**src/rtl/seq_comparator_32b.sv**
```systemverilog
// seq_comparator_32b: multi-cycle 32-bit magnitude comparator, one nibble
// per clock from the MSB down, stopping at the first differing nibble.
//
// Optional feature macro: SEQ_COMP_SIGNED_EN
//   When defined, adds the i_signed port. With captured i_signed=1, the
//   top nibble treats bit 31 as a two's-complement sign bit.
//
// Ports:
//   i_clk      clock, all state on rising edge
//   i_rst_n    synchronous active-low reset
//   i_start    request, accepted only when o_busy=0 (IDLE or DONE)
//   i_a, i_b   32-bit operands, captured on accepted start
//   i_bg/i_sl/i_eq  cascade inputs, used when all nibbles are equal
//   i_signed   signed compare select (SEQ_COMP_SIGNED_EN only)
//   o_busy     comparison in progress
//   o_done     one-cycle pulse when result flags update
//   o_bg/o_sl/o_eq  A>B, A<B, A=B (held until the next result)
module seq_comparator_32b (
    input  logic        i_clk,
    input  logic        i_rst_n,
    input  logic        i_start,
    input  logic [31:0] i_a,
    input  logic [31:0] i_b,
    input  logic        i_bg,
    input  logic        i_sl,
    input  logic        i_eq,
`ifdef SEQ_COMP_SIGNED_EN
    input  logic        i_signed,
`endif
    output logic        o_busy,
    output logic        o_done,
    output logic        o_bg,
    output logic        o_sl,
    output logic        o_eq
);

    typedef enum logic [1:0] {
        IDLE = 2'd0,
        RUN  = 2'd1,
        DONE = 2'd2
    } state_t;

    state_t      state;
    state_t      state_next;
    logic [2:0]  idx;
    logic [2:0]  idx_next;
    logic [31:0] a_cap;
    logic [31:0] a_cap_next;
    logic [31:0] b_cap;
    logic [31:0] b_cap_next;
    logic [2:0]  casc;
    logic [2:0]  casc_next;
    logic        busy_next;
    logic        done_next;
    logic        bg_next;
    logic        sl_next;
    logic        eq_next;
    logic [3:0]  a_nib;
    logic [3:0]  b_nib;
    logic        accept;

`ifdef SEQ_COMP_SIGNED_EN
    logic        sgn;
    logic        sgn_next;
`endif

    // Current nibble pair under comparison.
    always_comb begin
        a_nib = a_cap[{idx, 2'b00} +: 4];
        b_nib = b_cap[{idx, 2'b00} +: 4];
`ifdef SEQ_COMP_SIGNED_EN
        // Flipping both sign bits maps two's-complement order onto
        // unsigned order for the top nibble.
        if (sgn && (idx == 3'd7)) begin
            a_nib[3] = ~a_nib[3];
            b_nib[3] = ~b_nib[3];
        end
`endif
    end

    // A new start is taken whenever no comparison is running.
    assign accept = i_start && (state != RUN);

    always_comb begin
        state_next = state;
        idx_next   = idx;
        a_cap_next = a_cap;
        b_cap_next = b_cap;
        casc_next  = casc;
        busy_next  = 1'b0;
        done_next  = 1'b0;
        bg_next    = o_bg;
        sl_next    = o_sl;
        eq_next    = o_eq;
`ifdef SEQ_COMP_SIGNED_EN
        sgn_next   = sgn;
`endif

        unique case (state)
            IDLE, DONE: begin
                state_next = IDLE;
                if (accept) begin
                    state_next = RUN;
                    idx_next   = 3'd7;
                    a_cap_next = i_a;
                    b_cap_next = i_b;
                    casc_next  = {i_bg, i_sl, i_eq};
                    busy_next  = 1'b1;
`ifdef SEQ_COMP_SIGNED_EN
                    sgn_next   = i_signed;
`endif
                end
            end
            RUN: begin
                busy_next = 1'b1;
                if (a_nib > b_nib) begin
                    state_next = DONE;
                    busy_next  = 1'b0;
                    done_next  = 1'b1;
                    {bg_next, sl_next, eq_next} = 3'b100;
                end else if (a_nib < b_nib) begin
                    state_next = DONE;
                    busy_next  = 1'b0;
                    done_next  = 1'b1;
                    {bg_next, sl_next, eq_next} = 3'b010;
                end else if (idx != 3'd0) begin
                    idx_next = idx - 3'd1;
                end else begin
                    // All nibbles equal: cascade bits pass straight through.
                    state_next = DONE;
                    busy_next  = 1'b0;
                    done_next  = 1'b1;
                    {bg_next, sl_next, eq_next} = casc;
                end
            end
            default: begin
                state_next = IDLE;
            end
        endcase
    end

    always_ff @(posedge i_clk) begin
        if (!i_rst_n) begin
            state  <= IDLE;
            idx    <= 3'd7;
            a_cap  <= 32'd0;
            b_cap  <= 32'd0;
            casc   <= 3'd0;
            o_busy <= 1'b0;
            o_done <= 1'b0;
            o_bg   <= 1'b0;
            o_sl   <= 1'b0;
            o_eq   <= 1'b0;
`ifdef SEQ_COMP_SIGNED_EN
            sgn    <= 1'b0;
`endif
        end else begin
            state  <= state_next;
            idx    <= idx_next;
            a_cap  <= a_cap_next;
            b_cap  <= b_cap_next;
            casc   <= casc_next;
            o_busy <= busy_next;
            o_done <= done_next;
            o_bg   <= bg_next;
            o_sl   <= sl_next;
            o_eq   <= eq_next;
`ifdef SEQ_COMP_SIGNED_EN
            sgn    <= sgn_next;
`endif
        end
    end

endmodule

```
**config.mk**
```make
export PLATFORM = asap7
export DESIGN_NAME = seq_comparator_32b
export DESIGN_NICKNAME = d
export VERILOG_FILES = /design/src/rtl/seq_comparator_32b.sv
export SDC_FILE = /design/constraint.sdc
export NUM_CORES = 1
export LEC_CHECK = 0
export BUFFER_PORTS_ARGS = -buffer_cell BUFx3_ASAP7_75t_R
export CORE_MARGIN = 2
export CORE_UTILIZATION = 57
export CORNER = WC
export CTS_CLUSTER_DIAMETER = 15
export DETAILED_ROUTE_END_ITERATION = 7
export HOLD_SLACK_MARGIN = 10.0
export PLACE_DENSITY_LB_ADDON = 0.2
export SLEW_MARGIN = 25
export SYNTH_ARGS = -nofsm -noshare
export SYNTH_HDL_FRONTEND = slang
export SYNTH_SLANG_ARGS = --single-unit
```
**constraint.sdc**
```tcl
# times in ps, capacitances in fF
create_clock -name i_clk -period 560 [get_ports i_clk]
set_input_delay 112 -clock i_clk [delete_from_list [all_inputs] [get_ports i_clk]]
set_output_delay 112 -clock i_clk [all_outputs]
set_load 0.5 [all_outputs]
```
==> results of run 1 <==
## stage by stage
step | hold WS, ps | utilization (%) | instances | instance area [um^2]
final | 49.3 | 62.5 | 565 | 64.1
after global routing | 33.7 | 62.5 | 565 | 64.1
after CTS | 44.6 | 61.7 | 563 | 63.3
after detailed placement | 103 | 60.4 | 547 | 61.9
after global placement | 101 | 60.4 | 547 | 61.9
after floorplan | 98.7 | - | 494 | 60.8
## layout make-up
class	count	area share, %
flip-flops and latches	77	35.1
multi-input cells	268	43.5
clock buffers	16	2.09
repair buffers	84	12.8
inverters	46	3.16
well taps	74	3.37
## routing by layer
layer | wire [um] | vias to the layer above
M1 | - | 1595
M2 | 425 | 2048
M3 | 505 | 162
M4 | 96 | 55
M5 | 66 | 0
M6 | 0 | 0
M7 | 0 | -
## sequential cells by signal, indices dropped and copies added, names as in the netlist
name,cells
o_eq,1
idx,3
a_cap,32
o_done,1
o_sl,1
o_busy,1
b_cap,32
state,2
o_bg,1
casc,3
## worst max-delay path, delay by kind of cell, from the launching register on
family | cells | cell delay [ps]
simple gates | 5 | 230
compound gates | 3 | 111
flops | 1 | 133
buf+inv | 1 | 48
## cell usage in the layout, fill, tap and decap left out
| cell type | synthesis | layout |
|---|---|---|
| AND2x2 | 3 | 3 |
| AND3x1 | 4 | 4 |
| AND4x1 | 5 | 5 |
| AND5x1 | 1 | 1 |
| AO211x2 | 1 | 1 |
| AO21x1 | 2 | 2 |
| AO21x2 | 1 | 1 |
| AOI211x1 | 1 | 1 |
| AOI21x1 | 4 | 4 |
| AOI22x1 | 4 | 4 |
| BUFx12f | 4 | 2 |
| BUFx2 | 95 | 15 |
| BUFx24 | 0 | 1 |
| BUFx3 | 2 | 75 |
| BUFx4f | 2 | 4 |
| BUFx6f | 0 | 3 |
| DFFHQNx1 | 77 | 76 |
| DFFHQNx3 | 0 | 1 |
| INVx1 | 45 | 45 |
| INVx2 | 1 | 1 |
| MAJx2 | 2 | 2 |
| NAND2x1 | 106 | 106 |
| NAND3x1 | 1 | 1 |
| NOR2x1 | 2 | 2 |
| NOR3x1 | 4 | 4 |
| OA211x2 | 101 | 101 |
| OA21x2 | 2 | 2 |
| OA31x2 | 1 | 1 |
| OAI22x1 | 3 | 3 |
| OR2x2 | 2 | 2 |
| OR3x1 | 16 | 16 |
| OR4x1 | 2 | 2 |
## synth_stat cells (all sizes together), types with 3 or more instances
cell type / instances
NAND2: 106
BUF: 103
OA211: 101
DFFHQN: 77
INV: 46
OR3: 16
AND4: 5
AND3: 4
AOI21: 4
AOI22: 4
NOR3: 4
AND2: 3
AO21: 3
OAI22: 3
## where the power goes
part           switching, mW  internal [mW]
sequential           0.00764          0.140
combinational         0.0260         0.0344
clock                 0.0412         0.0267
## kinds of logic (layout without fill, tap and decap cells)
logic type	after synthesis	after routing	synth area share (%)
adders and majority gates	2	2	0.432
buffers and inverters	149	146	17.1
DFF	77	77	36.9
and+or+nand+nor	146	146	21.8
AOI/OAI and AO/OA	120	120	23.7
## path summary, 6_finish.rpt
path,depth (start not counted),from,slack (ps),endpoint
setup reg to reg,9,idx[0],16,idx[0]
setup / recovery,9,idx[0],16,idx[0]
hold / removal,2,i_a[9],49,a_cap[9]
hold reg to reg,3,o_sl,103,o_sl
## what timing repair did
action                                  4_1_cts  5_1_grt
endpoints found under the setup margin        0        9
setup buffers                                 0        1
resized for setup                             0        4
hold endpoints to repair                      0        0
hold buffers                                  0        0
==> summary.txt, run 1 <==
Global route
  – GR peak layer: M2
  – M2 Usage GRT: 13.5%
  – M3 usage: 11.9%
  – Vias in the first global route: 3,697
  – Largest net degree at the start of global routing: 91
  – Global Route M4 Usage: 3.45%
  – First-pass GRT wire length: between 1500 and 2000 um
  – Total grt overflow: 0
  – GRT Util Overall: 6.51%

Min path
  – Tightest Hold Check Type: input port to register

Power and ir drop
  – Design Power: 0.277 mW
  – Pleak: 761 nW
  – Peak supply drop: between 1500 and 2000 uV
  – Pwr Density: about 4300 nW/um^2

CTS
  – Clock slew at reported path FFs: 55 ps
  – Root Buffer: BUFx2
  – Worst skew pair latency: 101 ps
  – Max Buffers Root-to-Sink: 2
  – TritonCTS clock tree: built
  – Inserted Clock Buffers: 9
  – Clk sink count: 77
  – Htree depth: 3

Floorplanning
  – Core area: between 100 and 150 um^2
  – Initial Utilization: 59.3%
  – FP Rows: 37
  – Die height: 14.3 um
  – Die area: 205 um^2
  – Die W: 14.3 um
  – Boundary pin count: 75

Timing
  – Hold Fails Final Rpt: 0
  – Fin crit period: 544 ps
  – RSZ-0062 raised after global routing: false
  – Worst Skew: 8.66 ps
  – Least-Margin Pin Slew: about 230 ps
  – Setup TNS: 0 ps
  – Final period util: 97.2%
  – Relative slew slack: 29.6%
  – FMAX: 1840 MHz
  – Final WS setup: 15.8 ps
  – Final setup fails: 0
  – Slew Viols, Final: 0

Detailed routing
  – 1st-iter DRT viols: 126
  – Via count: about 3,900
  – DRT Pass-1 Iters: 4
  – Post-DR vias/cell: 6.83
  – Avg WL per Cell: 1.94 um
  – WL final: 1090 um
  – Post-route antenna net violation count: 0
  – DRC Markers: 0

Critical path
  – CP Cell Sequence: BUFx12f, NAND2x1, OA211x2, OR3x1, AND4x1, OAI22x1, OR4x1, NAND3x1, AO21x2
  – Max incr delay on CP: 133 ps
  – Required time of the critical path: 648 ps
  – Startpoint types: register
  – CP max-delay cell: DFFHQNx3
  – Crit Path Class: register to register
  – Crit end category: register
  – Data arrival, critical path: between 600 and 700 ps
  – Worst-path fanout max: 38

Place
  – Dpl ws: 19.4 ps
  – GPL Wtd Cong: 0.560
  – DP Wirelength: around 800 um
  – Port Buffers: 74

Layout
  – Diodes inserted: 0
  – Synthesis-to-finish area growth: 5.47%
  – Multi-input gate area: 27.9 um^2
  – Fraction of layout instances using a drive strength above 1: between 40% and 50%
  – Layout fillers: 574
  – Register area: 22.5 um^2
  – # nets final: 556

Yosys
  – Cell taking the most area after synthesis: DFFHQNx1
  – Seq/Total Area, Yosys: between 30% and 40%
  – Net Count, Synth: ~560
  – Ys flop type: DFFHQNx1
  – Ys async rst share: 0%
  – Synth warnings: 1
  – Synthesis-stage register bit count: 77
  – Cells after synthesis: 494
  – Yosys top cell area share: 36.9%
  – Top cells by area, synth: DFFHQNx1 37%, OA211x2 19%, NAND2x1 15%
  – Synth unique cells: 29
  – Synth Cell Area: a little over 60 um^2
  – Syn Area/Cell: 0.123 um^2

Job
  – Max-cap violations: 0

Status
  – Status: finished clean
No activity file was read; power rests on OpenSTA's default activity.
==> run 2, diff against run 1 <==
--- a/config.mk
+++ b/config.mk
@@ -7,13 +7,14 @@
 export LEC_CHECK = 0
 export BUFFER_PORTS_ARGS = -buffer_cell BUFx3_ASAP7_75t_R
 export CORE_MARGIN = 2
-export CORE_UTILIZATION = 57
+export CORE_UTILIZATION = 59
 export CORNER = WC
+export CTS_BUF_LIST = BUFx4_ASAP7_75t_R
 export CTS_CLUSTER_DIAMETER = 15
 export DETAILED_ROUTE_END_ITERATION = 7
 export HOLD_SLACK_MARGIN = 10.0
 export PLACE_DENSITY_LB_ADDON = 0.2
-export SLEW_MARGIN = 25
+export SLEW_MARGIN = 10
 export SYNTH_ARGS = -nofsm -noshare
 export SYNTH_HDL_FRONTEND = slang
 export SYNTH_SLANG_ARGS = --single-unit
==> summary.txt, run 2 (synthesized netlist as in run 1, its figures left out) <==
Critical path
  – Startpoint types: register (unchanged)
  – Crit Path Class: register to register (unchanged)
  – Data arrival, critical path: 632 ps (about the same)
  – Crit end category: register (unchanged)
  – R2r startpoint: idx[0] (unchanged)
  – Required time of the critical path: 650 ps (was 648 ps)
  – First element of the critical path: idx[0] (unchanged)
  – Worst-path fanout max: 37 (was 38)

Detailed routing
  – Post-route antenna net violation count: 0 (unchanged)
  – DRC Markers: 0 (unchanged)
  – Post-DR vias/cell: 6.91 (was 6.83)
  – Avg WL per Cell: 1.93 um (was 1.94 um)
  – DRT Pass-1 Iters: 4 (unchanged)
  – Via count: 3,882 (was 3,860)
  – 1st-iter DRT viols: 166 (was 126)
  – WL final: 1090 um (about the same)

Layout
  – Layout fillers: 545 (was 574)
  – Most common cell after layout, fill and taps aside: NAND2x1 (unchanged)
  – Synthesis-to-finish area growth: 4.27% (was 5.47%)
  – # nets final: 556 (unchanged)
  – Diodes inserted: 0 (unchanged)
  – Fin area: 63.4 um^2 (was 64.1 um^2)
  – Top flop regs: a_cap: 32 flops, b_cap: 32 flops (unchanged)
  – Finished Core Util: 64.9% (was 62.5%)
  – Fraction of layout instances using a drive strength above 1: 43.7% (was 43.8%)
  – Most frequent cells in the layout: 106 x NAND2x1, 101 x OA211x2, 76 x DFFHQNx1 (unchanged)

Status
  – Status: finished clean (unchanged)

Power and ir drop
  – Pwr Density: 4410 nW/um^2 (was 4320 nW/um^2)
  – Peak supply drop: 1720 uV (was 1880 uV)
  – Pleak: 735 nW (was 761 nW)

Global route
  – First-pass GRT wire length: 1730 um (was 1750 um)
  – GRT Util Overall: 6.58% (was 6.51%)
  – Largest net degree at the start of global routing: 63 (was 91)
  – Vias in the first global route: 3,625 (was 3,697)
  – Total grt overflow: 0 (unchanged)

Floorplanning
  – FP Rows: 36 (was 37)
  – Core area: 97.6 um^2 (was 102 um^2)
  – Initial Utilization: 62.2% (was 59.3%)
  – Die area: 200 um^2 (was 205 um^2)
  – Die W: 14.1 um (was 14.3 um)
  – Die height: 14.1 um (was 14.3 um)
  – Boundary pin count: 75 (unchanged)

Timing
  – Fin crit period: 542 ps (was 544 ps)
  – RSZ-0062 raised after global routing: false (unchanged)
  – Final period util: 96.8% (was 97.2%)
  – Final setup fails: 0 (unchanged)
  – Worst Skew: 7.06 ps (was 8.66 ps)
  – Least-Margin Pin Slew: 153 ps (was 225 ps)
  – Setup TNS: 0 ps (unchanged)
  – Hold Fails Final Rpt: 0 (unchanged)
  – FMAX: 1840 MHz (about the same)
  – Slew Viols, Final: 0 (unchanged)
  – Relative slew slack: 52.2% (was 29.6%)

CTS
  – Worst skew pair latency: 93 ps (was 101 ps)
  – Post_cts resized: 0 (unchanged)
  – Inserted Clock Buffers: 9 (unchanged)
  – TritonCTS clock tree: built (unchanged)
  – Htree depth: 3 (unchanged)
  – Root Buffer: BUFx4 (was BUFx2)
  – Max Buffers Root-to-Sink: 2 (unchanged)
  – Clk sink count: 77 (unchanged)
  – Setup bufs post-CTS: 0 (unchanged)
  – Hold_buf cts: 0 (unchanged)
  – Clock slew at reported path FFs: 37 ps (was 55 ps)

Place
  – Placed Area: 62.0 um^2 (was 61.9 um^2)
  – Port Buffers: 74 (unchanged)
  – GPL Wtd Cong: 0.589 (was 0.560)
  – DP Wirelength: 813 um (was 801 um)

Min path
  – Worst Min Path Start: i_a[6] (was i_a[9])
  – Tightest Hold Check Type: input port to register (unchanged)

Job
  – Max-cap violations: 0 (unchanged)
[run 2: cell count changes in the layout (fill, tap and decap cells not counted), moves of 2 or more]
| cell | delta |
|---|---|
| BUFx2 | -10 |
| BUFx4 | +10 |
| INVx3 | +4 |
| BUFx12f | -2 |
| BUFx4f | -4 |
[run 2: critical path: stages (launching register included)]
cell      delay, ps
DFFHQNx3        117
BUFx6f           57
NAND2x1          32
OA211x2          44
OR3x1            37
AND4x1           52
OAI22x1          32
OR4x1            77
BUFx2            44
OA21x2           38
[run 2: through the flow]
stage                     std cells  setup slack (ps)  power, mW  hold slack [ps]
after detailed placement        547              27.0      0.213              103
after floorplan                 494              34.3      0.209             98.7
after CTS                       562              25.0      0.280             61.0
after global placement          547              33.6      0.212              101
final                           562              17.8      0.279             62.5
after global routing            562              7.32      0.287             56.2
[run 2: routing by layer]
layer  global-route usage (%)  up-vias  wire, um
M7                          0        -         0
M6                          0        0         0
M5                       2.67        0        60
M4                       3.03       48       101
M3                       11.8      203       487
M2                       14.9     2037       437
M1                          -     1594         -
[run 2: power breakdown]
part           total, mW  leakage (nW)  internal, mW  switching [mW]
clock network     0.0713          21.5        0.0278          0.0434
registers          0.148           220         0.140         0.00768
logic             0.0596           493        0.0332          0.0258
total              0.279           735         0.201          0.0769
[run 2: final cells by class]
| type | count | area [um^2] | share of cell area, % |
|---|---|---|---|
| Clock buffer | 10 | 1.02 | 1.61 |
| Clock inverter | 5 | 0.350 | 0.552 |
| Inverter | 46 | 2.03 | 3.20 |
| Multi-Input combinational cell | 268 | 27.9 | 44.0 |
| Sequential cell | 77 | 22.5 | 35.5 |
| Tap cell | 72 | 2.10 | 3.31 |
| Timing Repair Buffer | 84 | 7.48 | 11.8 |
[run 2: worst paths after layout]
path                    to  slack (ps)  cells after the start
setup / recovery    idx[2]          18                      9
hold / removal    a_cap[6]          63                      2
setup reg to reg    idx[2]          18                      9
hold reg to reg       o_bg         103                      3
==> run 3, diff against run 2 <==
--- a/config.mk
+++ b/config.mk
@@ -7,13 +7,14 @@
 export LEC_CHECK = 0
 export BUFFER_PORTS_ARGS = -buffer_cell BUFx3_ASAP7_75t_R
 export CORE_MARGIN = 2
-export CORE_UTILIZATION = 59
+export CORE_UTILIZATION = 60
 export CORNER = WC
 export CTS_BUF_LIST = BUFx4_ASAP7_75t_R
 export CTS_CLUSTER_DIAMETER = 15
 export DETAILED_ROUTE_END_ITERATION = 7
 export HOLD_SLACK_MARGIN = 10.0
 export PLACE_DENSITY_LB_ADDON = 0.2
+export SETUP_SLACK_MARGIN = 15.0
 export SLEW_MARGIN = 10
 export SYNTH_ARGS = -nofsm -noshare
 export SYNTH_HDL_FRONTEND = slang
==> constraint.sdc (replaced) <==
# times in ps, capacitances in fF
create_clock -name i_clk -period 655 [get_ports i_clk]
set_input_delay 131 -clock i_clk [delete_from_list [all_inputs] [get_ports i_clk]]
set_output_delay 131 -clock i_clk [all_outputs]
set_load 0.5 [all_outputs]
==> summary.txt, run 3 (synthesized netlist as in run 1, its figures left out) <==
Min path
  – Tightest Hold Check Type: input port to register (unchanged)

Timing
  – Hold Fails Final Rpt: 0 (unchanged)
  – Fin crit period: 602 ps (was 542 ps)
  – Setup TNS: 0 ps (unchanged)
  – WHS: 81.2 ps (was 62.5 ps)
  – FMAX: 1660 MHz (was 1840 MHz)
  – Slew Viols, Final: 0 (unchanged)
  – Final setup fails: 0 (unchanged)
  – RSZ-0062 raised after global routing: false (unchanged)
  – Final period util: 91.9% (was 96.8%)
  – Worst Skew: 6.62 ps (was 7.06 ps)
  – Relative slew slack: 32.6% (was 52.2%)
  – Least-Margin Pin Slew: 216 ps (was 153 ps)

CTS
  – Setup bufs post-CTS: 0 (unchanged)
  – Htree depth: 3 (unchanged)
  – Max Buffers Root-to-Sink: 2 (unchanged)
  – Worst skew pair latency: 93 ps (about the same)
  – Root Buffer: BUFx4 (unchanged)
  – Inserted Clock Buffers: 9 (unchanged)
  – Post_cts resized: 0 (unchanged)
  – TritonCTS clock tree: built (unchanged)
  – Hold_buf cts: 0 (unchanged)
  – Clk sink count: 77 (unchanged)
  – Clock slew at reported path FFs: 37 ps (about the same)

Layout
  – Finished Layout Cells: 559 (was 562)
  – Layout fillers: 549 (was 545)
  – Most frequent cells in the layout: 106 x NAND2x1, 101 x OA211x2, 76 x DFFHQNx1 (unchanged)
  – Top flop regs: a_cap: 32 flops, b_cap: 32 flops (unchanged)
  – Synthesis-to-finish area growth: 3.58% (was 4.27%)
  – Finished Core Util: 64.8% (was 64.9%)
  – Fraction of layout instances using a drive strength above 1: 43.3% (was 43.7%)
  – Diodes inserted: 0 (unchanged)
  – # nets final: 552 (was 556)
  – Most common cell after layout, fill and taps aside: NAND2x1 (unchanged)

Power and ir drop
  – Peak supply drop: 1760 uV (was 1720 uV)
  – Design Power: 0.237 mW (was 0.279 mW)
  – Pleak: 722 nW (was 735 nW)
  – Pwr Density: 3760 nW/um^2 (was 4410 nW/um^2)

Floorplanning
  – Die area: 198 um^2 (was 200 um^2)
  – Initial Utilization: 62.6% (was 62.2%)
  – Boundary pin count: 75 (unchanged)
  – Core area: 97.1 um^2 (was 97.6 um^2)
  – Die W: 14.1 um (about the same)
  – Die height: 14.1 um (about the same)
  – FP Rows: 36 (unchanged)

Detailed routing
  – Via count: 3,902 (was 3,882)
  – DRC Markers: 0 (unchanged)
  – Post-route antenna net violation count: 0 (unchanged)
  – 1st-iter DRT viols: 133 (was 166)
  – Post-DR vias/cell: 6.98 (was 6.91)
  – Avg WL per Cell: 1.93 um (about the same)
  – WL final: 1080 um (was 1090 um)
  – DRT Pass-1 Iters: 4 (unchanged)

Critical path
  – Required time of the critical path: 734 ps (was 650 ps)
  – Data arrival, critical path: 681 ps (was 632 ps)
  – Worst-path fanout max: 70 (was 37)
  – Startpoint types: register (unchanged)
  – Buf/Inv on CP: 1 (was 2)
  – Max incr delay on CP: 111 ps (was 117 ps)
  – Crit end category: register (unchanged)
  – CP max-delay cell: DFFHQNx3 (unchanged)
  – CP Cell Sequence: BUFx6f, NAND2x1, OA211x2, OR3x1, AND4x1, OAI22x1, OR4x1, NAND3x1, AO21x2 (was BUFx6f, NAND2x1, OA211x2, OR3x1, AND4x1, OAI22x1, OR4x1, BUFx2, OA21x2)
  – Crit path max-delay family: simple AND/OR/NAND/NOR gates (unchanged)
  – Crit Path Class: register to register (unchanged)

Status
  – Status: finished clean (unchanged)

Global route
  – GRT Util Overall: 6.62% (was 6.58%)
  – First-pass GRT wire length: 1710 um (was 1730 um)
  – Vias in the first global route: 3,659 (was 3,625)
  – Total grt overflow: 0 (unchanged)
  – Largest net degree at the start of global routing: 74 (was 63)

Place
  – GPL Wtd Cong: 0.547 (was 0.589)
  – Port Buffers: 74 (unchanged)
  – DP Wirelength: 784 um (was 813 um)
  – Dpl cells: 543 (was 547)

Job
  – Max-cap violations: 0 (unchanged)
==> run 3: path summary, 6_finish.rpt <==
kind,start,end,slack (ps),depth (start not counted)
max,idx[0],idx[0],53,9
min reg2reg,o_sl,o_sl,102,3
min,i_b[8],b_cap[8],81,2
max reg2reg,idx[0],idx[0],53,9
==> run 3: through the flow <==
step / worst slack (ps) / instance area (um^2)
floorplan: 129 / 60.8
global placement: 86.0 / 61.6
detailed placement: 75.6 / 61.6
CTS: 70.9 / 62.9
global route: 44.9 / 62.9
finish: 53.0 / 62.9
==> run 3: per-layer routing <==
layer,share of wire (%),track usage [%],wire length (um)
M5,6.2,3.01,67
M4,11,3.54,114
M3,46,12.2,494
M2,37,13.8,404
M7,0,0,0
M6,0,0,0
==> run 3: cell type report <==
cell class                      count  area (um^2)  area share [%]
Timing Repair Buffer               80         7.07            11.2
Multi-Input combinational cell    268         27.9            44.3
Inverter                           46         2.03            3.22
Clock inverter                      7        0.437           0.695
Sequential cell                    77         22.5            35.7
Clock buffer                        9        0.919            1.46
Tap cell                           72         2.10            3.34
==> run 3: power breakdown <==
group,switching (mW),internal (mW)
Clock,0.0369,0.0219
Sequential,0.00653,0.120
Combinational,0.0223,0.0285
Total,0.0657,0.171
